**src/rtl/branch_target_predictor.sv**
```systemverilog
// Direct-mapped BTB with per-entry saturating direction counters for the fetch stage.
// Latency: lookup is combinational (zero cycles); an update is visible from the next cycle.
// Backpressure: none; one update accepted every cycle, no ready signal.
//
// Ports:
//   clk, reset                 clock; synchronous active-high reset
//   lkp_pc -> lkp_hit, lkp_taken, lkp_next_pc
//                              fetch-side prediction (taken ? target : pc+4)
//   upd_valid, upd_pc, upd_taken, upd_uncond, upd_target, upd_pred_taken
//                              resolved branch/jump from EX
//   stat_lookups, stat_hits, stat_mispredicts
//                              statistics counters, present only when BTB_STATS_EN is defined
module branch_target_predictor #(
  parameter int XLEN     = 32,
  parameter int ENTRIES  = 16,
  parameter int CTR_BITS = 2,
  parameter int STAT_W   = 32
) (
  input  logic            clk,
  input  logic            reset,
  input  logic [XLEN-1:0] lkp_pc,
  output logic            lkp_hit,
  output logic            lkp_taken,
  output logic [XLEN-1:0] lkp_next_pc,
  input  logic            upd_valid,
  input  logic [XLEN-1:0] upd_pc,
  input  logic            upd_taken,
  input  logic            upd_uncond,
  input  logic [XLEN-1:0] upd_target,
  input  logic            upd_pred_taken
`ifdef BTB_STATS_EN
  ,
  output logic [STAT_W-1:0] stat_lookups,
  output logic [STAT_W-1:0] stat_hits,
  output logic [STAT_W-1:0] stat_mispredicts
`endif
);

  localparam int IDX_W = $clog2(ENTRIES);
  localparam int TAG_W = XLEN - IDX_W - 2;

  // Counter encodings: all-ones = strongly taken, MSB set = taken.
  // Allocation lands on weakly taken, reset on weakly not taken.
  localparam logic [CTR_BITS-1:0] CTR_MAX   = '1;
  localparam logic [CTR_BITS-1:0] CTR_ALLOC = CTR_BITS'(1 << (CTR_BITS - 1));
  localparam logic [CTR_BITS-1:0] CTR_RST   = CTR_BITS'((1 << (CTR_BITS - 1)) - 1);

  logic                valid_q  [ENTRIES];
  logic [CTR_BITS-1:0] ctr_q    [ENTRIES];
  logic [TAG_W-1:0]    tag_q    [ENTRIES];
  logic [XLEN-1:0]     target_q [ENTRIES];

  // ---------------------------------------------------------------- lookup
  logic [IDX_W-1:0] lkp_idx;
  logic [TAG_W-1:0] lkp_tag;

  assign lkp_idx     = lkp_pc[IDX_W+1:2];
  assign lkp_tag     = lkp_pc[XLEN-1:IDX_W+2];
  assign lkp_hit     = valid_q[lkp_idx] && (tag_q[lkp_idx] == lkp_tag);
  assign lkp_taken   = lkp_hit && ctr_q[lkp_idx][CTR_BITS-1];
  assign lkp_next_pc = lkp_taken ? target_q[lkp_idx] : lkp_pc + XLEN'(4);

  // ---------------------------------------------------------------- update
  logic [IDX_W-1:0]    upd_idx;
  logic [TAG_W-1:0]    upd_tag;
  logic                upd_hit;
  logic                upd_alloc;
  logic                upd_wr_ctr;
  logic                upd_wr_tgt;
  logic [CTR_BITS-1:0] upd_ctr_cur;
  logic [CTR_BITS-1:0] upd_ctr_nxt;

  assign upd_idx     = upd_pc[IDX_W+1:2];
  assign upd_tag     = upd_pc[XLEN-1:IDX_W+2];
  assign upd_hit     = valid_q[upd_idx] && (tag_q[upd_idx] == upd_tag);
  assign upd_ctr_cur = ctr_q[upd_idx];

  always_comb begin
    upd_alloc   = 1'b0;
    upd_wr_ctr  = 1'b0;
    upd_wr_tgt  = 1'b0;
    upd_ctr_nxt = upd_ctr_cur;
    if (upd_valid) begin
      if (upd_hit) begin
        upd_wr_ctr = 1'b1;
        if (upd_uncond) begin
          upd_ctr_nxt = CTR_MAX;
          upd_wr_tgt  = 1'b1;
        end else if (upd_taken) begin
          if (upd_ctr_cur != CTR_MAX) upd_ctr_nxt = upd_ctr_cur + CTR_BITS'(1);
          upd_wr_tgt = 1'b1;
        end else begin
          if (upd_ctr_cur != '0) upd_ctr_nxt = upd_ctr_cur - CTR_BITS'(1);
        end
      end else if (upd_taken) begin
        // Not-taken misses never allocate, so only taken misses reach here.
        upd_alloc   = 1'b1;
        upd_wr_ctr  = 1'b1;
        upd_wr_tgt  = 1'b1;
        upd_ctr_nxt = upd_uncond ? CTR_MAX : CTR_ALLOC;
      end
    end
  end

  // Valid and counter state carry reset; reset overrides any in-flight update.
  always_ff @(posedge clk) begin
    if (reset) begin
      for (int i = 0; i < ENTRIES; i++) begin
        valid_q[i] <= 1'b0;
        ctr_q[i]   <= CTR_RST;
      end
    end else begin
      if (upd_alloc)  valid_q[upd_idx] <= 1'b1;
      if (upd_wr_ctr) ctr_q[upd_idx]   <= upd_ctr_nxt;
    end
  end

  // Tags and targets are meaningless while valid=0, so they need no reset.
  always_ff @(posedge clk) begin
    if (upd_alloc)  tag_q[upd_idx]    <= upd_tag;
    if (upd_wr_tgt) target_q[upd_idx] <= upd_target;
  end

  // ---------------------------------------------------------------- stats
  logic unused_bits;

`ifdef BTB_STATS_EN
  always_ff @(posedge clk) begin
    if (reset) begin
      stat_lookups     <= '0;
      stat_hits        <= '0;
      stat_mispredicts <= '0;
    end else begin
      stat_lookups <= stat_lookups + STAT_W'(1);
      if (lkp_hit) stat_hits <= stat_hits + STAT_W'(1);
      if (upd_valid && (upd_pred_taken != upd_taken))
        stat_mispredicts <= stat_mispredicts + STAT_W'(1);
    end
  end

  assign unused_bits = ^{lkp_pc[1:0], upd_pc[1:0]};
`else
  assign unused_bits = ^{lkp_pc[1:0], upd_pc[1:0], upd_pred_taken, (STAT_W > 0)};
`endif

endmodule

```
**config.mk**
```make
export PLATFORM = ihp-sg13g2
export DESIGN_NAME = branch_target_predictor
export DESIGN_NICKNAME = d
export VERILOG_FILES = /design/src/rtl/branch_target_predictor.sv
export SDC_FILE = /design/constraint.sdc
export NUM_CORES = 1
export LEC_CHECK = 0
export BUFFER_PORTS_ARGS = -buffer_cell sg13g2_buf_1
export CAP_MARGIN = 25
export CORE_MARGIN = 17
export CORE_UTILIZATION = 37
export DETAILED_ROUTE_END_ITERATION = 10
export PLACE_DENSITY_LB_ADDON = 0.25
export SYNTH_ARGS = -nofsm -noshare
export SYNTH_HDL_FRONTEND = slang
export SYNTH_SLANG_ARGS = --single-unit
export TNS_END_PERCENT = 50
```
**constraint.sdc**
```tcl
create_clock -name clk -period 4.45 [get_ports clk]
set_input_delay 0.2225 -clock clk [delete_from_list [all_inputs] [get_ports clk]]
set_output_delay 0.2225 -clock clk [all_outputs]
set_load 0.05 [all_outputs]
```
**ihp-sg13g2_excerpts/config.mk**
```make
# From ihp-sg13g2/config.mk (excerpt)
# The design's config.mk overrides what is set with ?=.
export DONT_USE_CELLS += \
sg13g2_lgcp_1 \
sg13g2_sighold \
sg13g2_slgcp_1 \
sg13g2_dfrbp_2
export CORE_MARGIN ?= 17.5
export PLACE_DENSITY ?= 0.65
export MIN_ROUTING_LAYER    ?= Metal2
export MAX_ROUTING_LAYER    ?= Metal5
```
**ihp-sg13g2_excerpts/tech.lef**
```lef
# From ihp-sg13g2/lef/sg13g2_tech.lef (excerpt)
LAYER Metal1
  TYPE ROUTING ;
  DIRECTION HORIZONTAL ;
  PITCH 0.42 ;
  WIDTH 0.16 ;
END Metal1
LAYER Metal2
  TYPE ROUTING ;
  DIRECTION VERTICAL ;
  PITCH 0.48 ;
  WIDTH 0.20 ;
END Metal2
LAYER Metal3
  TYPE ROUTING ;
  DIRECTION HORIZONTAL ;
  PITCH 0.42 ;
  WIDTH 0.20 ;
END Metal3
LAYER Metal4
  TYPE ROUTING ;
  DIRECTION VERTICAL ;
  PITCH 0.48 ;
  WIDTH 0.20 ;
END Metal4
LAYER Metal5
  TYPE ROUTING ;
  DIRECTION HORIZONTAL ;
  PITCH 0.42 ;
  WIDTH 0.20 ;
END Metal5
# From ihp-sg13g2/lef/sg13g2_stdcell.lef (excerpt)
SITE CoreSite
  CLASS CORE ;
  SIZE 0.48 BY 3.78 ;
END CoreSite
```
**ihp-sg13g2_excerpts/setRC.tcl**
```tcl
# From ihp-sg13g2/setRC.tcl (excerpt)
# kohm/um and pF/um, for estimates until the routed wires are extracted.
set_layer_rc -layer Metal2 -resistance 2.53519E-03 -capacitance 1.69121E-04
set_layer_rc -layer Metal3 -resistance 1.54329E-03 -capacitance 1.82832E-04
set_layer_rc -layer Metal4 -resistance 6.31424E-04 -capacitance 1.66454E-04
set_layer_rc -layer Metal5 -resistance 6.84051E-04 -capacitance 8.57431E-05
set_wire_rc -signal -resistance 2.07259E-03 -capacitance 1.73072E-04
set_wire_rc -clock -resistance 2.48603E-03 -capacitance 1.44812E-04
```
**ihp-sg13g2_excerpts/cells.lib**
```liberty
/* An excerpt, not the whole library; the values are those that the flow read. Cells: for some kinds
   of gate, the type with the most instances after synthesis of run 1. Some cells of the worst setup
   path after synthesis of run 1 are included. Some of that path's arcs have their delay table, in
   full. Of an arc's conditions, only those that set its delay on the path are kept. The other
   tables are samples, cut to their first index points. Everything else is left out. */
/* ihp-sg13g2/lib/sg13g2_stdcell_typ_1p20V_25C.lib */
library (sg13g2_stdcell_typ_1p20V_25C) {
  delay_model : table_lookup;
  capacitive_load_unit (1,pf);
  leakage_power_unit : "1pW";
  time_unit : "1ns";
  voltage_unit : "1V";
  nom_temperature : 25;
  nom_voltage : 1.2;
  operating_conditions (sg13g2_stdcell_typ_1p20V_25C) {
    process : 1;
    temperature : 25;
    voltage : 1.2;
  }
  power_lut_template (POWER_7x7ds1) {
    variable_1 : input_transition_time;
    variable_2 : total_output_net_capacitance;
  }
  lu_table_template (TIMING_DELAY_7x7ds1) {
    variable_1 : input_net_transition;
    variable_2 : total_output_net_capacitance;
  }
  power_lut_template (passive_POWER_7x1ds1) {
    variable_1 : input_transition_time;
  }
  cell (sg13g2_buf_1) {
    area : 7.2576;
    cell_leakage_power : 110.317;
    pin (X) {
      direction : "output";
      function : "A";
    }
    pin (A) {
      direction : "input";
      capacitance : 0.00226339;
      rise_capacitance : 0.00229273;
      fall_capacitance : 0.00223405;
    }
  }
  cell (sg13g2_buf_4) {
    area : 14.5152;
    pin (X) {
      direction : "output";
      function : "A";
      timing () {
        related_pin : "A";
        timing_sense : positive_unate;
        timing_type : combinational;
        cell_rise (TIMING_DELAY_7x7ds1) {
          index_1 ("0.0186, 0.0966, 0.174, 0.3294, 0.6408, 1.263, 2.5074");
          index_2 ("0.001, 0.0936, 0.156, 0.2592, 0.432, 0.72, 1.2");
          values ( \
            "0.0708627, 0.146472, 0.190494, 0.262318, 0.382614, 0.582578, 0.915767", \
            "0.112562, 0.189354, 0.233147, 0.305124, 0.425221, 0.625319, 0.958699", \
            "0.142069, 0.221334, 0.264958, 0.336668, 0.456993, 0.657009, 0.989728", \
            "0.186016, 0.270647, 0.313167, 0.384914, 0.504516, 0.704125, 1.03711", \
            "0.250398, 0.343617, 0.387176, 0.458528, 0.576566, 0.774763, 1.10751", \
            "0.343592, 0.452729, 0.497676, 0.567669, 0.685707, 0.882699, 1.21466", \
            "0.476174, 0.609273, 0.659483, 0.731131, 0.84833, 1.04444, 1.3752" \
          );
        }
      }
    }
    pin (A) {
      direction : "input";
      capacitance : 0.00370215;
      rise_capacitance : 0.0038592;
      fall_capacitance : 0.00354511;
    }
  }
  cell (sg13g2_dfrbpq_1) {
    area : 48.9888;
    cell_leakage_power : 510.516;
    pin (Q) {
      direction : "output";
      function : "IQ";
    }
    pin (CLK) {
      direction : "input";
      capacitance : 0.00276968;
      rise_capacitance : 0.00296935;
      fall_capacitance : 0.00253673;
      internal_power () {
        rise_power (passive_POWER_7x1ds1) {
          index_1 ("0.0186, 0.0966");
          values ( \
            "0.0110468, 0.0106605" \
          );
        }
      }
    }
    pin (D) {
      direction : "input";
      capacitance : 0.00141962;
      rise_capacitance : 0.00140953;
      fall_capacitance : 0.00142972;
    }
    pin (RESET_B) {
      direction : "input";
      capacitance : 0.00508666;
      rise_capacitance : 0.00509659;
      fall_capacitance : 0.00507838;
    }
    ff (IQ,IQN) {
      clear : "RESET_B'";
      clocked_on : "CLK";
      next_state : "D";
    }
  }
  cell (sg13g2_mux2_1) {
    area : 18.144;
    cell_leakage_power : 246.339;
    pin (X) {
      direction : "output";
      function : "(!S*A0)+(S*A1)";
      internal_power () {
        related_pin : "S";
        rise_power (POWER_7x7ds1) {
          index_1 ("0.0186, 0.0966");
          index_2 ("0.001, 0.0234");
          values ( \
            "0.00907677, 0.00945737", \
            "0.00898543, 0.00934673" \
          );
        }
      }
    }
    pin (A0) {
      direction : "input";
      capacitance : 0.00278055;
      rise_capacitance : 0.00282301;
      fall_capacitance : 0.00273808;
    }
    pin (A1) {
      direction : "input";
      capacitance : 0.00288461;
      rise_capacitance : 0.0029269;
      fall_capacitance : 0.00284232;
    }
    pin (S) {
      direction : "input";
      capacitance : 0.00505031;
      rise_capacitance : 0.00509659;
      fall_capacitance : 0.00500403;
    }
  }
  cell (sg13g2_nand2_1) {
    area : 7.2576;
    cell_leakage_power : 81.2456;
    pin (Y) {
      direction : "output";
      function : "!(A*B)";
    }
    pin (A) {
      direction : "input";
      capacitance : 0.00288593;
      rise_capacitance : 0.00292764;
      fall_capacitance : 0.00284422;
    }
    pin (B) {
      direction : "input";
      capacitance : 0.00297812;
      rise_capacitance : 0.00309603;
      fall_capacitance : 0.0028602;
    }
  }
  cell (sg13g2_o21ai_1) {
    area : 9.072;
    cell_leakage_power : 126.64;
    pin (Y) {
      direction : "output";
      function : "!((A1+A2)*B1)";
    }
    pin (A1) {
      direction : "input";
      capacitance : 0.00337155;
      rise_capacitance : 0.00346418;
      fall_capacitance : 0.00327892;
    }
    pin (A2) {
      direction : "input";
      capacitance : 0.0033406;
      rise_capacitance : 0.00352754;
      fall_capacitance : 0.00315366;
    }
    pin (B1) {
      direction : "input";
      capacitance : 0.00320963;
      rise_capacitance : 0.00329962;
      fall_capacitance : 0.00311964;
    }
  }
  cell (sg13g2_xnor2_1) {
    area : 14.5152;
    pin (Y) {
      direction : "output";
      function : "!(A^B)";
      timing () {
        related_pin : "B";
        timing_sense : positive_unate;
        timing_type : combinational;
        when : "A";
        cell_fall (TIMING_DELAY_7x7ds1) {
          index_1 ("0.0186, 0.0966, 0.174, 0.3294, 0.6408, 1.263, 2.5074");
          index_2 ("0.001, 0.0234, 0.039, 0.0648, 0.108, 0.18, 0.3");
          values ( \
            "0.0719399, 0.16319, 0.226812, 0.332832, 0.510714, 0.807499, 1.30246", \
            "0.103958, 0.197621, 0.261463, 0.36738, 0.544958, 0.841922, 1.3369", \
            "0.124748, 0.219568, 0.283388, 0.389361, 0.566959, 0.863857, 1.35867", \
            "0.154555, 0.252014, 0.315671, 0.421833, 0.598694, 0.895938, 1.39053", \
            "0.19492, 0.296388, 0.360298, 0.466335, 0.643191, 0.939194, 1.43381", \
            "0.244924, 0.354675, 0.419307, 0.524735, 0.701758, 0.997893, 1.49123", \
            "0.304219, 0.432399, 0.497355, 0.60497, 0.782212, 1.07803, 1.5721" \
          );
        }
      }
    }
    pin (A) {
      direction : "input";
      capacitance : 0.00562179;
      rise_capacitance : 0.00565498;
      fall_capacitance : 0.0055886;
    }
    pin (B) {
      direction : "input";
      capacitance : 0.00508831;
      rise_capacitance : 0.00510961;
      fall_capacitance : 0.00506701;
    }
  }
}
```
Yosys cells after proc, flatten, opt, wreduce, memory -nomap -nowiden
Memories as Yosys holds them, arrays and structs flattened. Index checks and enable logic that the tools add are counted.

Add/subtract/negate cells: 3. Muxes and demuxes: 34. Eq/ne operators: 3. Reduce and logical (&&, ||, !) cells: 6.

Operators with widths (count): equality test 26 bit (2); adder 32 x 3 -> 32 bit, second input constant (1); 2-to-1 mux 32 bit (1); 2-to-1 mux 1 bit (23); 2-to-1 mux 2 bit (8); 2-to-1 mux 4 bit (2); logical AND 1 bit (3); adder 2 x 1 -> 2 bit, second input constant (1); inequality test 2 bit, second input constant (1); nonzero test 2 bit (1); OR reduction 2 bit (1); subtractor 2 x 1 -> 2 bit, second input constant (1); OR reduction 1 bit (1).

Memory bits (writable): 976. Memories kept: 4. Bits in registers: 0. Output and inout bits: 34. Word-level logic and storage cells: 50.

Memories: target_q (words 16, width 32, read ports 1, clocked after memory_dff 0, write ports 1, line 51) `logic [XLEN-1:0] target_q [ENTRIES];`; tag_q (words 16, width 26, read ports 2, clocked after memory_dff 0, write ports 1, line 50) `logic [TAG_W-1:0] tag_q [ENTRIES];`; ctr_q (words 16, width 2, read ports 2, clocked after memory_dff 0, write ports 16, line 49) `logic [CTR_BITS-1:0] ctr_q [ENTRIES];`; valid_q (words 16, width 1, read ports 2, clocked after memory_dff 0, write ports 16, line 48) `logic valid_q [ENTRIES];`.

Depth between registers and ports, before layout
Gate-level depths: netlist of run 1. An unclocked memory read counts as a cell.

Depth in word-level cells: 10. Mapped depth: 19. Mapped depth without buffers: 10.

Least setup slack after synthesis of run 1
OpenSTA, ideal clock, no wires.

Kind: input-to-output. Start: input port lkp_pc[2]. End: output port lkp_next_pc[10]. Path slack: 1.448 ns. Cell stages on the path: 13. Arrival: 2.779 ns. Required time: 4.228 ns. Cells stage by stage: buf_2 -> buf_4 -> buf_4 -> mux4_1 -> mux4_1 -> xnor2_1 -> a221oi_1 -> nand4_1 -> nor4_1 -> nand2_1 -> buf_4 -> buf_4 -> mux2_1.

Word-level cells in the longest chain between the ends: 5.

Ends and longest elaborated chain: start, declared (line 21) `input logic [XLEN-1:0] lkp_pc,`; memory (16 x 26 bit); equality test 26 bit (line 59) `assign lkp_hit = valid_q[lkp_idx] && (tag_q[lkp_idx] == lkp_tag);`; logical AND 1 bit * (line 59); named net lkp_hit (line 22) `output logic lkp_hit,`; logical AND 1 bit * (line 60) `assign lkp_taken = lkp_hit && ctr_q[lkp_idx][CTR_BITS-1];`; 2-to-1 mux 32 bit * (line 61) `assign lkp_next_pc = lkp_taken ? target_q[lkp_idx] : lkp_pc + XLEN'(4);`; end, declared (line 24) `output logic [XLEN-1:0] lkp_next_pc,`.

The timed path passes the listed nets; every way through them passes the cells marked *.

Worst setup path in the final report of run 1
Start: input port lkp_pc[2]. End: output port lkp_next_pc[23].

Word-level cells in the longest chain between the ends: 5.

Ends and longest elaborated chain (line): memory (16 x 26 bit); equality test 26 bit (59); logical AND 1 bit (59); logical AND 1 bit (60); 2-to-1 mux 32 bit * (61).

Every way passes the cells marked *; elsewhere a longest branch is shown, timed or not.

Cells and area after synthesis of run 1, for the excerpt's cell types
Instances and area: dfrbpq_1 (count 976, total area 47813.1 µm²); nand2_1 (count 634, total area 4601.3 µm²); o21ai_1 (count 555, total area 5035.0 µm²); mux2_1 (count 547, total area 9924.8 µm²); buf_1 (count 171, total area 1241.0 µm²); buf_4 (count 124, total area 1799.9 µm²); xnor2_1 (count 57, total area 827.4 µm²); types not in the excerpt (31) (count 1042, total area 23218.5 µm²); total (count 4106, total area 94460.9 µm²).

Slew, load and delay along the worst setup path after synthesis of run 1
OpenSTA, ideal clock, no wires.

Kind: input-to-output. Arrival at the input port: 0.2225 ns.

Arcs: buf_2 (pins A->X, transitions rise->rise, slew at the input 0.0000 ns, output load 0.0188 pF, arc delay 0.0743 ns); buf_4 (pins A->X, transitions rise->rise, slew at the input 0.0489 ns, output load 0.0781 pF, arc delay 0.1504 ns); buf_4 (pins A->X, transitions rise->rise, slew at the input 0.0927 ns, output load 0.0983 pF, arc delay 0.1905 ns); mux4_1 (pins S0->X, transitions rise->fall, slew at the input 0.1121 ns, output load 0.0027 pF, arc delay 0.2457 ns); mux4_1 (pins A1->X, transitions fall->fall, slew at the input 0.0381 ns, output load 0.0051 pF, arc delay 0.1839 ns); xnor2_1 (pins B->Y, transitions fall->fall, slew at the input 0.0459 ns, output load 0.0028 pF, arc delay 0.0904 ns); a221oi_1 (pins C1->Y, transitions fall->rise, slew at the input 0.0424 ns, output load 0.0031 pF, arc delay 0.0856 ns); nand4_1 (pins C->Y, transitions rise->fall, slew at the input 0.1134 ns, output load 0.0030 pF, arc delay 0.1253 ns); nor4_1 (pins B->Y, transitions fall->rise, slew at the input 0.0784 ns, output load 0.0529 pF, arc delay 0.7454 ns); nand2_1 (pins A->Y, transitions rise->fall, slew at the input 0.9160 ns, output load 0.0036 pF, arc delay 0.1541 ns); buf_4 (pins A->X, transitions fall->fall, slew at the input 0.1406 ns, output load 0.0256 pF, arc delay 0.1315 ns); buf_4 (pins A->X, transitions fall->fall, slew at the input 0.0385 ns, output load 0.0500 pF, arc delay 0.1061 ns); mux2_1 (pins S->X, transitions fall->rise, slew at the input 0.0525 ns, output load 0.0500 pF, arc delay 0.2736 ns).

Arrival: 2.7793 ns. Required time: 4.2275 ns. Path slack: 1.4482 ns.

==> results of run 1 <==
==> layout by cell type (no fill, tap or decap), types with 2 or more instances in the layout <==
cell             n
or2_1            5
mux4_1         381
nand3_1         34
nor2b_1         13
and4_1           6
or4_1            3
tiehi          976
nand2_1        634
xor2_1          22
buf_1          576
nor4_2           3
nor4_1           7
buf_16         177
mux2_1         547
nand2b_1        30
o21ai_1        555
a21o_1          22
nor3_1          13
or3_1            3
nand2_2         10
nand4_1         20
a22oi_1         59
and2_1          14
dfrbpq_1       976
nor2_2           2
nor2_1          82
a221oi_1        11
buf_4           25
buf_2           84
nand3b_1         4
a21oi_1         52
xnor2_1         57
buf_8           43
dlygate4sd3_1   32
inv_1           43
==> worst min path at each step <==
| stage | to | cells past startpoint |
|---|---|---|
| finish | target_q[8][19] | 3 |
| CTS | target_q[8][30] | 3 |
| detailed placement | target_q[4][27] | 2 |
| floorplan | target_q[5][10] | 2 |
| global placement | target_q[3][9] | 2 |
| global route | target_q[0][25] | 3 |
==> registers in the layout (all words and copies together) (netlist names) <==
| register | flops |
|---|---|
| ctr_q | 32 |
| tag_q | 416 |
| target_q | 512 |
| valid_q | 16 |
==> final cells by class <==
type	instances	area, um2
fill	14700	145000
multi-input combinational	2591	39100
tie	976	7080
sequential	976	47800
clock buffer	177	8030
timing repair buffer	760	6840
inverter	44	241
==> cell families after synthesis <==
group	Yosys count	share of synthesized area
DFF	976	0.506
muxes	928	0.259
and+or+nand+nor	885	0.0733
AOI/OAI and AO/OA	699	0.0697
buffers and inverters	538	0.0798
xor gates and xnor gates	79	0.0121
other	1	0.0000768
==> worst min-delay path: cells and delay by family <==
family / cells / cell delay [ns]
buffers and inverters: 1 / 0.07
and+or+nand+nor: 1 / 0.10
AOI/OAI and AO/OA: 1 / 0.08
==> per-layer routing <==
| metal | vias to the layer above | part of all wire | GRT usage |
|---|---|---|---|
| Metal2 | 16600 | 0.52 | 0.225 |
| Metal4 | 10 | 0.023 | 0.00155 |
| Metal5 | - | 0.00023 | 0 |
| Metal3 | 602 | 0.46 | 0.160 |
| Metal1 | 17800 | - | - |
==> Yosys cell counts, types with 14 or more instances <==
cell type    n
buf_1      171
inv_1       43
dfrbpq_1   976
a22oi_1     59
buf_2       56
buf_8      110
a21oi_1     52
buf_4      124
nor2_1      82
nand2b_1    30
mux2_1     547
buf_16      22
xnor2_1     57
nand3_1     34
xor2_1      22
nand2_1    634
a21o_1      22
and2_1      14
mux4_1     381
nand4_1     20
o21ai_1    555
==> report_power, final <==
part / switching [uW] / internal, uW
logic: 1350 / 1550
clock network: 2870 / 5790
registers: 638 / 13900
total: 4850 / 21300
==> metrics by stage <==
step	util	std cells	setup WS (ns)	hold WS [ns]
5_1_grt	0.430	5524	0.365	0.0115
2_1_floorplan	-	5081	1.45	0.262
6_report	0.430	5524	0.602	0.109
3_5_place_dp	0.396	5315	0.242	0.275
3_3_place_gp	0.396	5315	0.287	0.271
4_1_cts	0.430	5524	0.612	0.0124
==> metrics.md, run 1 <==
| Metric | Value |
|---|---|
| Worst Path Required | `between 4 and 5 ns` |
| Hold Path Class | `input pin to register` |
| Register area share after synthesis | `0.506` |
| Row count | `between 100 and 150` |
| Yosys top cell area share | `0.506` |
| DR WL Metal4 | `around 5.1 mm` |
| Critical-path cell list | `buf_1 > buf_2 > buf_2 > buf_1 > mux4_1 > mux4_1 > xnor2_1 > nand4_1 > nor2_1 > nand4_1 > nor4_1 > nand2_1 > buf_2 > buf_1 > mux2_1 > buf_8` |
| Failing checks | `max-fanout violations` |
| Main synth FF type | `dfrbpq_1` |
| Post-Syn Area per Cell | `23.0 um2` |
| Post-layout power | `approximately 26000 uW` |
| CP startpoint | `lkp_pc[2]` |
| Total global routing overflow | `0` |
| DRC | `0` |
| Hold_sp | `upd_target[19]` |
| Buf/Inv on CP | `7` |
| Tcrit/Tclk final | `0.865` |
| Cell area after synthesis | `between 90000 and 100000 um2` |
| Syn. warnings | `1` |
| Placeable Area | `~250000 um2` |
| # Taps | `0` |
| Vias in the first global route | `36.7k` |
| Post-CTS Setup Inserts | `0` |
| Final Cell Area | `109000 um2` |
| Initial Util | `0.372` |
| Die extent in y | `539 um` |
| Post-route minimum period | `3.85 ns` |
| Final Skew | `0.0146 ns` |
| Final net count | `around 5.6k` |
| CTS clk-pin slew, worst paths | `0.02 ns` |
| WL/cell | `39.5 um` |
| Hpwl dp | `168 mm` |
| Vias/cell | `between 6 and 7` |
| R2R Path Start | `tag_q[5][15]` |
| Antenna cell count | `0` |
| Power density cells | `239 nW/um2` |
| CTS tree | `built` |
| Worst setup path end | `lkp_next_pc[23]` |
| Crit start category | `input pin` |
| Crit path max fanout | `8` |
| Number of top-level pins | `136` |
| RSZ-0062 raised after global routing | `no` |
| Worst endpoint data arrival time | `3.63 ns` |
| Worst-Margin Slew | `1.09 ns` |
| Setup TNS | `0 ns` |
| Die Area | `291000 um2` |
| Final Hold Viols | `0` |
| Leak | `a little under 10 uW` |
| Yosys top cell by area | `dfrbpq_1` |
| Cell count along the critical path | `16` |
| Initial antenna violation count | `4` |
| Largest net degree at the start of global routing | `17` |
| Total Routed Length | `approximately 220 mm` |
| Status | `finished, violations left` |
| First-pass GRT wire length | `between 300 and 400 mm` |
| Syn-to-layout area delta | `15.5%` |
| Worst setup EP type | `output pin` |
| Area contributors post-synth | `dfrbpq_1, mux4_1, mux2_1, o21ai_1, nand2_1` |
| Yosys reg bits | `976` |
| Cts bufs inserted | `171` |
| CP peak stage delay | `0.35 ns` |
| Hold-fix buffers, CTS | `32` |
| WL Metal3 | `~100 mm` |
| Max-fanout violation count | `1` |
| Reg2reg end | `tag_q[14][17]` |
| Worst path top cell family by delay | `buffers and inverters` |
| Number of port buffers | `approximately 130` |
| CTS Sinks | `about 980` |
| Worst ir drop on vdd | `0.0115 V` |
| RePlAce Congestion | `~0.49` |
| Fmax | `between 200 and 300 MHz` |
| Max Cap Viol | `0` |
| Resized cells post-CTS | `0` |
| Critical path class | `input pin to output pin` |
| Max-slew violation count | `0` |
| Share of layout cells above drive strength 1 | `0.0626` |
| Mapped Cells | `4106` |
| Final Setup Violations | `0` |
| R2R cell count | `11` |
| Post-route ant nets | `0` |
| H-tree Lvls | `5` |
| Clock root buffer | `buf_16` |
| Drt first pass iters | `5` |
| Starting DRT DRC Count | `1798` |
| Critical-path top delay cell | `buf_1` |
| Synth cell types | `38` |
| Skew-Pair Late Insertion Delay | `0.42 ns` |
| Placement Cell Area | `around 100000 um2` |
| Die X | `approximately 540 um` |
| Internal reg-to-reg setup slack | `between 1 and 1.5 ns` |
| Relative slew slack | `0.567` |
| Metal2 Wirelength | `113 mm` |
| Vias | `between 30k and 40k` |
| CTS Buffer Depth | `4` |
| All-Layer GR Usage | `0.0951` |
Power figures use the tool's default switching activity.
==> run 2: changes to the inputs <==
--- a/config.mk
+++ b/config.mk
@@ -5,11 +5,12 @@
 export SDC_FILE = /design/constraint.sdc
 export NUM_CORES = 1
 export LEC_CHECK = 0
-export BUFFER_PORTS_ARGS = -buffer_cell sg13g2_buf_1
 export CAP_MARGIN = 25
 export CORE_MARGIN = 17
 export CORE_UTILIZATION = 37
 export DETAILED_ROUTE_END_ITERATION = 10
+export DONT_BUFFER_PORTS = 1
+export HOLD_SLACK_MARGIN = 0.05
 export PLACE_DENSITY_LB_ADDON = 0.25
 export SYNTH_ARGS = -nofsm -noshare
 export SYNTH_HDL_FRONTEND = slang
==> metrics.md, run 2 (same netlist as run 1, synthesis figures left out) <==
| Metric | Value |
|---|---|
| Status | `finished, violations left (unchanged)` |
| Failing checks | `max-fanout violations (unchanged)` |
| Max-slew violation count | `0 (unchanged)` |
| DR WL Metal4 | `6.89 mm (was 5.10 mm)` |
| Vias in the first global route | `36.0k (was 36.7k)` |
| Leak | `9.84 uW (was 9.77 uW)` |
| CTS clk-pin slew, worst paths | `0.02 ns (about the same)` |
| Max-fanout violation count | `1 (unchanged)` |
| Post-route ant nets | `0 (unchanged)` |
| CTS Buffer Depth | `4 (unchanged)` |
| Tcrit/Tclk final | `0.882 (was 0.865)` |
| Internal reg-to-reg setup slack | `0.98 ns (was 1.23 ns)` |
| Largest net degree at the start of global routing | `241 (was 17)` |
| Die X | `539 um (unchanged)` |
| Hold Path Class | `input pin to register (unchanged)` |
| Vias/cell | `6.58 (was 6.33)` |
| Syn-to-layout area delta | `14.2% (was 15.5%)` |
| Share of layout cells above drive strength 1 | `0.0564 (was 0.0626)` |
| Final net count | `5402 (was 5622)` |
| Worst hold endpoint | `ctr_q[11][1] (was target_q[8][19])` |
| R2R cell count | `13 (was 11)` |
| Int Power | `21300 uW (about the same)` |
| PnR worst setup slack | `0.527 ns (was 0.602 ns)` |
| Initial antenna violation count | `4 (unchanged)` |
| Most frequent cells in the layout | `dfrbpq_1, tiehi, nand2_1 (unchanged)` |
| Worst Hold Depth | `2 (was 3)` |
| Reg2reg end | `target_q[14][23] (was tag_q[14][17])` |
| Max Cap Viol | `0 (unchanged)` |
| Largest register FFs | `512 (unchanged)` |
| # Taps | `0 (unchanged)` |
| Critical path class | `input pin to output pin (unchanged)` |
| Biggest regs | `target_q: 512 flops, tag_q: 416 flops, ctr_q: 32 flops (unchanged)` |
| Total global routing overflow | `0 (unchanged)` |
| R2R Path Start | `tag_q[6][24] (was tag_q[5][15])` |
| H-tree Lvls | `5 (unchanged)` |
| Sequential power share | `0.560 (was 0.558)` |
| WL Metal3 | `108 mm (was 99.8 mm)` |
| Fmax | `255 MHz (was 260 MHz)` |
| RePlAce Congestion | `0.477 (was 0.495)` |
| Row count | `133 (unchanged)` |
| Worst setup EP type | `output pin (unchanged)` |
| Hold_sp | `upd_pc[3] (was upd_target[19])` |
| Post-layout power | `26000 uW (was 26100 uW)` |
| Final Hold Viols | `0 (unchanged)` |
| Worst-Margin Slew | `1.08 ns (was 1.09 ns)` |
| Post-route minimum period | `3.92 ns (was 3.85 ns)` |
| Placeable Area | `254000 um2 (unchanged)` |
| Worst ir drop on vdd | `0.0136 V (was 0.0115 V)` |
| Starting DRT DRC Count | `1945 (was 1798)` |
| Metal2 Wirelength | `115 mm (was 113 mm)` |
| Hpwl dp | `158 mm (was 168 mm)` |
| Skew-Pair Late Insertion Delay | `0.44 ns (was 0.42 ns)` |
| Worst endpoint data arrival time | `3.70 ns (was 3.63 ns)` |
| Drt first pass iters | `6 (was 5)` |
| Initial Util | `0.372 (unchanged)` |
| Final core occ | `0.425 (was 0.430)` |
| Switching part of the total | `0.183 (was 0.186)` |
| Final Setup Violations | `0 (unchanged)` |
| Sw Pwr | `4770 uW (was 4850 uW)` |
| CTS Sinks | `976 (unchanged)` |
| Part of the power in combinational logic | `0.106 (was 0.111)` |
| Final Skew | `0.0222 ns (was 0.0146 ns)` |
| All-Layer GR Usage | `0.0988 (was 0.0951)` |
| Vias | `35.0k (about the same)` |
| Crit path max fanout | `66 (was 8)` |
| Die Area | `291000 um2 (unchanged)` |
| RSZ-0062 raised after global routing | `no (unchanged)` |
| Pre-CTS WS | `0.128 ns (was 0.242 ns)` |
| Clock root buffer | `buf_16 (unchanged)` |
| Setup TNS | `0 ns (unchanged)` |
| Total Routed Length | `230 mm (was 218 mm)` |
| Die extent in y | `539 um (unchanged)` |
| Crit start category | `input pin (unchanged)` |
| Relative slew slack | `0.569 (was 0.567)` |
| Clock power frac | `0.334 (was 0.332)` |
| Number of port buffers | `0 (was 132)` |
| FILL cells | `14.7k (about the same)` |
| Power density cells | `241 nW/um2 (was 239 nW/um2)` |
| CTS tree | `built (unchanged)` |
| Area of the multi-input gates | `39100 um2 (unchanged)` |
| Top reg by flops | `target_q (unchanged)` |
| First-pass GRT wire length | `319 mm (was 311 mm)` |
| FF/Latch Area | `47800 um2 (unchanged)` |
| Cts bufs inserted | `171 (unchanged)` |
| Number of top-level pins | `136 (unchanged)` |
| DRC | `0 (unchanged)` |
| WL/cell | `43.3 um (was 39.5 um)` |
| Worst Path Required | `4.23 ns (about the same)` |
[run 2: changes by cell type in the layout (fill, tap and decap cells not counted)]
cell           previous run  this run
buf_8                    43        42
buf_2                    84        42
antennanp                 0        19
buf_1                   576       363
dlygate4sd3_1            32        72
buf_4                    25        21
[run 2: final cells by class]
cell class | count | area share
Tie cell | 976 | 0.0657
Antenna cell | 19 | 0.000959
Multi-Input combinational cell | 2591 | 0.363
Sequential cell | 976 | 0.443
Inverter | 44 | 0.00224
Clock buffer | 177 | 0.0744
Timing Repair Buffer | 540 | 0.0509
[run 2: worst max-delay path, stage by stage]
cell and delay [ns]:
buf_8 0.10, buf_1 0.10, buf_1 0.42, buf_1 0.29, buf_1 0.33, inv_1 0.36
buf_2 0.17, mux2_1 0.14, nand2_1 0.05, o21ai_1 0.06, xnor2_1 0.20, nand4_1 0.19
nor4_1 0.21, buf_2 0.15, nand2_1 0.08, buf_8 0.13, buf_4 0.12, mux2_1 0.17
buf_8 0.11
[run 2: power groups by stage]
| stage | combinational (uW) | sequential [uW] | clock [uW] |
|---|---|---|---|
| finish | 2760 | 14600 | 8700 |
| floorplan | 2230 | 14400 | 0 |
| global route | 3060 | 14700 | 9050 |
| detailed placement | 2650 | 14700 | 0 |
| global placement | 2630 | 14600 | 0 |
| CTS | 2760 | 14600 | 8710 |
[run 2: worst max-delay path by stage]
stage,slack (ns),start,cells after the start,endpoint
floorplan,1.45,lkp_pc[2],13,lkp_next_pc[10]
global placement,0.18,lkp_pc[2],20,lkp_next_pc[5]
detailed placement,0.13,lkp_pc[2],20,lkp_next_pc[4]
CTS,0.12,lkp_pc[2],20,lkp_next_pc[5]
global route,0.08,lkp_pc[2],19,lkp_next_pc[5]
finish,0.53,lkp_pc[2],19,lkp_next_pc[5]
[run 2: repair_timing]
| action | CTS | global route |
|---|---|---|
| hold buffers | 69 | 3 |
| endpoints found under the setup margin | 0 | 33 |
| gates resized for setup | 0 | 2 |
| setup buffers | 0 | 0 |
| endpoints found under the hold margin | 618 | 6 |
[run 2: stage by stage]
step | hold WS (ns) | cells | instance area, um2
floorplan | 0.262 | 5081 | 102000
global placement | 0.270 | 4994 | 98100
detailed placement | 0.275 | 4994 | 98100
CTS | 0.0512 | 5240 | 107000
global route | 0.0547 | 5311 | 108000
finish | 0.0676 | 5323 | 108000
[run 2: routing by layer]
| layer | part of all wire | vias up | track usage |
|---|---|---|---|
| Metal2 | 0.50 | 16900 | 0.227 |
| Metal1 | - | 17400 | - |
| Metal4 | 0.030 | 19 | 0.00313 |
| Metal3 | 0.47 | 750 | 0.170 |
| Metal5 | 0.00056 | - | 0 |
==> run 3: changes to the inputs <==
--- a/config.mk
+++ b/config.mk
@@ -7,7 +7,7 @@
 export LEC_CHECK = 0
 export CAP_MARGIN = 25
 export CORE_MARGIN = 17
-export CORE_UTILIZATION = 37
+export CORE_UTILIZATION = 61
 export DETAILED_ROUTE_END_ITERATION = 10
 export DONT_BUFFER_PORTS = 1
 export HOLD_SLACK_MARGIN = 0.05
==> metrics.md, run 3 (same netlist as run 1, synthesis figures left out) <==
| Metric | Value |
|---|---|
| Status | `finished, violations left (unchanged)` |
| Failing checks | `max-fanout violations (unchanged)` |
| CTS Sinks | `976 (unchanged)` |
| Crit start category | `input pin (unchanged)` |
| Int Power | `21300 uW (about the same)` |
| GR Layer Usage Metal3 | `0.242 (was 0.170)` |
| Die X | `428 um (was 539 um)` |
| Switching part of the total | `0.181 (was 0.183)` |
| Power density cells | `242 nW/um2 (was 241 nW/um2)` |
| Metal4 usage | `0.00387 (was 0.00313)` |
| Worst Path Required | `4.23 ns (about the same)` |
| Biggest regs | `target_q: 512 flops, tag_q: 416 flops, ctr_q: 32 flops (unchanged)` |
| Final Setup Violations | `0 (unchanged)` |
| Critical-path cell list | `buf_8 > mux4_1 > mux4_1 > xnor2_1 > nand4_1 > nor2_1 > nand4_1 > nor4_1 > nand2_1 > buf_2 > mux2_1 > buf_8 (was buf_8 > buf_1 > buf_1 > buf_1 > buf_1 > inv_1 > buf_2 > mux2_1 > nand2_1 > o21ai_1 > xnor2_1 > nand4_1 > nor4_1 > buf_2 > nand2_1 > buf_8 > buf_4 > mux2_1 > buf_8)` |
| Vias | `35.4k (was 35.0k)` |
| Critical path class | `input pin to output pin (unchanged)` |
| # Taps | `0 (unchanged)` |
| CP peak stage delay | `0.65 ns (was 0.42 ns)` |
| CTS clk-pin slew, worst paths | `0.02 ns (about the same)` |
| Row count | `103 (was 133)` |
| Syn-to-layout area delta | `13.4% (was 14.2%)` |
| Worst path top cell family by delay | `simple AND/OR/NAND/NOR gates (was buffers and inverters)` |
| Placement Cell Area | `97400 um2 (was 98100 um2)` |
| Worst-Margin Slew | `0.962 ns (was 1.08 ns)` |
| H-tree Lvls | `5 (unchanged)` |
| Largest net degree at the start of global routing | `242 (was 241)` |
| Leak | `3.70 uW (was 9.84 uW)` |
| Crit path max fanout | `203 (was 66)` |
| Post-route minimum period | `4.06 ns (was 3.92 ns)` |
| WL/cell | `39.6 um (was 43.3 um)` |
| All-Layer GR Usage | `0.142 (was 0.0988)` |
| Top reg by flops | `target_q (unchanged)` |
| Hold Path Class | `input pin to register (unchanged)` |
| Critical-path top delay cell | `buf_8 (was buf_1)` |
| Tcrit/Tclk final | `0.913 (was 0.882)` |
| Resized cells post-CTS | `0 (unchanged)` |
| PnR worst setup slack | `0.385 ns (was 0.527 ns)` |
| Clock power frac | `0.332 (was 0.334)` |
| Clock root buffer | `buf_16 (unchanged)` |
| Hpwl dp | `139 mm (was 158 mm)` |
| Total Routed Length | `208 mm (was 230 mm)` |
| First-pass GRT wire length | `298 mm (was 319 mm)` |
| RePlAce Congestion | `0.483 (was 0.477)` |
| Max-fanout violation count | `2 (was 1)` |
| Metal2 GRT Util | `0.332 (was 0.227)` |
| Number of port buffers | `0 (unchanged)` |
| Max Cap Viol | `0 (unchanged)` |
| Die Area | `183000 um2 (was 291000 um2)` |
| Worst ir drop on vdd | `0.0172 V (was 0.0136 V)` |
| Final Hold Viols | `0 (unchanged)` |
| Starting DRT DRC Count | `2136 (was 1945)` |
| Drt first pass iters | `5 (was 6)` |
| Vias/cell | `6.74 (was 6.58)` |
| Total global routing overflow | `0 (unchanged)` |
| Cts bufs inserted | `171 (unchanged)` |
| Max-slew violation count | `0 (unchanged)` |
| Worst endpoint data arrival time | `3.84 ns (was 3.70 ns)` |
| Pre-CTS WS | `0.646 ns (was 0.128 ns)` |
| Grt peak-use layer | `Metal2 (unchanged)` |
| Worst setup EP type | `output pin (unchanged)` |
| Worst hold slack | `0.0601 ns (was 0.0676 ns)` |
| Vias in the first global route | `35.8k (was 36.0k)` |
| Post-layout power | `26000 uW (about the same)` |
| Share of layout cells above drive strength 1 | `0.0502 (was 0.0564)` |
| Skew-Pair Late Insertion Delay | `0.41 ns (was 0.44 ns)` |
| Initial antenna violation count | `0 (was 4)` |
| Final Skew | `0.0159 ns (was 0.0222 ns)` |
| Final Cell Area | `107000 um2 (was 108000 um2)` |
| Sequential power share | `0.562 (was 0.560)` |
| Post-CTS Setup Inserts | `0 (unchanged)` |
| Largest register FFs | `512 (unchanged)` |
| Most frequent cells in the layout | `dfrbpq_1, tiehi, nand2_1 (unchanged)` |
| Hold-fix buffers, CTS | `70 (was 69)` |
| Relative slew slack | `0.616 (was 0.569)` |
| CTS tree | `built (unchanged)` |
| Setup TNS | `0 ns (unchanged)` |
| Die extent in y | `428 um (was 539 um)` |
| Final net count | `5338 (was 5402)` |
| Sw Pwr | `4690 uW (was 4770 uW)` |
| Placeable Area | `153000 um2 (was 254000 um2)` |
| Number of top-level pins | `136 (unchanged)` |
| DRC | `0 (unchanged)` |
| Post-route ant nets | `0 (unchanged)` |
| Initial Util | `0.617 (was 0.372)` |
| CTS Buffer Depth | `4 (unchanged)` |
| RSZ-0062 raised after global routing | `no (unchanged)` |
| Buf/Inv on CP | `3 (was 11)` |
| Part of the power in combinational logic | `0.105 (was 0.106)` |
| Fmax | `246 MHz (was 255 MHz)` |
==> run 3: changes by cell type in the layout (fill, tap and decap cells not counted) <==
cell	delta
buf_4	-12
antennanp	-7
buf_8	-8
dlygate4sd3_1	-2
buf_1	-26
buf_2	-16
==> run 3: path summary, 6_finish.rpt <==
kind / from / to / slack, ns / cells past startpoint
max: lkp_pc[3] / lkp_next_pc[7] / 0.39 / 12
min: upd_valid / target_q[9][28] / 0.06 / 2
max reg2reg: tag_q[6][16] / target_q[0][18] / 1.17 / 12
min reg2reg: target_q[15][27] / target_q[15][27] / 0.28 / 2
==> run 3: area by class of cell <==
class,count,area [um2]
Clock buffer,177,8030
Inverter,44,241
Fill cell,6293,46000
Antenna cell,12,65.3
Tie cell,976,7080
Sequential cell,976,47800
Multi-Input combinational cell,2591,39100
Timing Repair Buffer,476,4760
==> run 3: per-layer routing <==
metal / up-vias / wire [um]
Metal4: 22 / 8860
Metal3: 1115 / 98400
Metal2: 17100 / 101000
Metal5: - / 154
Metal1: 17200 / -
==> run 3: power by group through the flow <==
stage	Clock [uW]	Combinational [uW]	Sequential, uW
finish	8620	2730	14600
global route	8910	3010	14700
CTS	8580	2660	14600
detailed placement	0	2550	14700
global placement	0	2490	14600
floorplan	0	2230	14400
==> run 3: per-stage QoR <==
stage,utilization,std cells
final,0.700,5252
after global placement,0.636,4930
after detailed placement,0.636,4930
after floorplan,-,5081
after global routing,0.699,5240
after CTS,0.696,5177
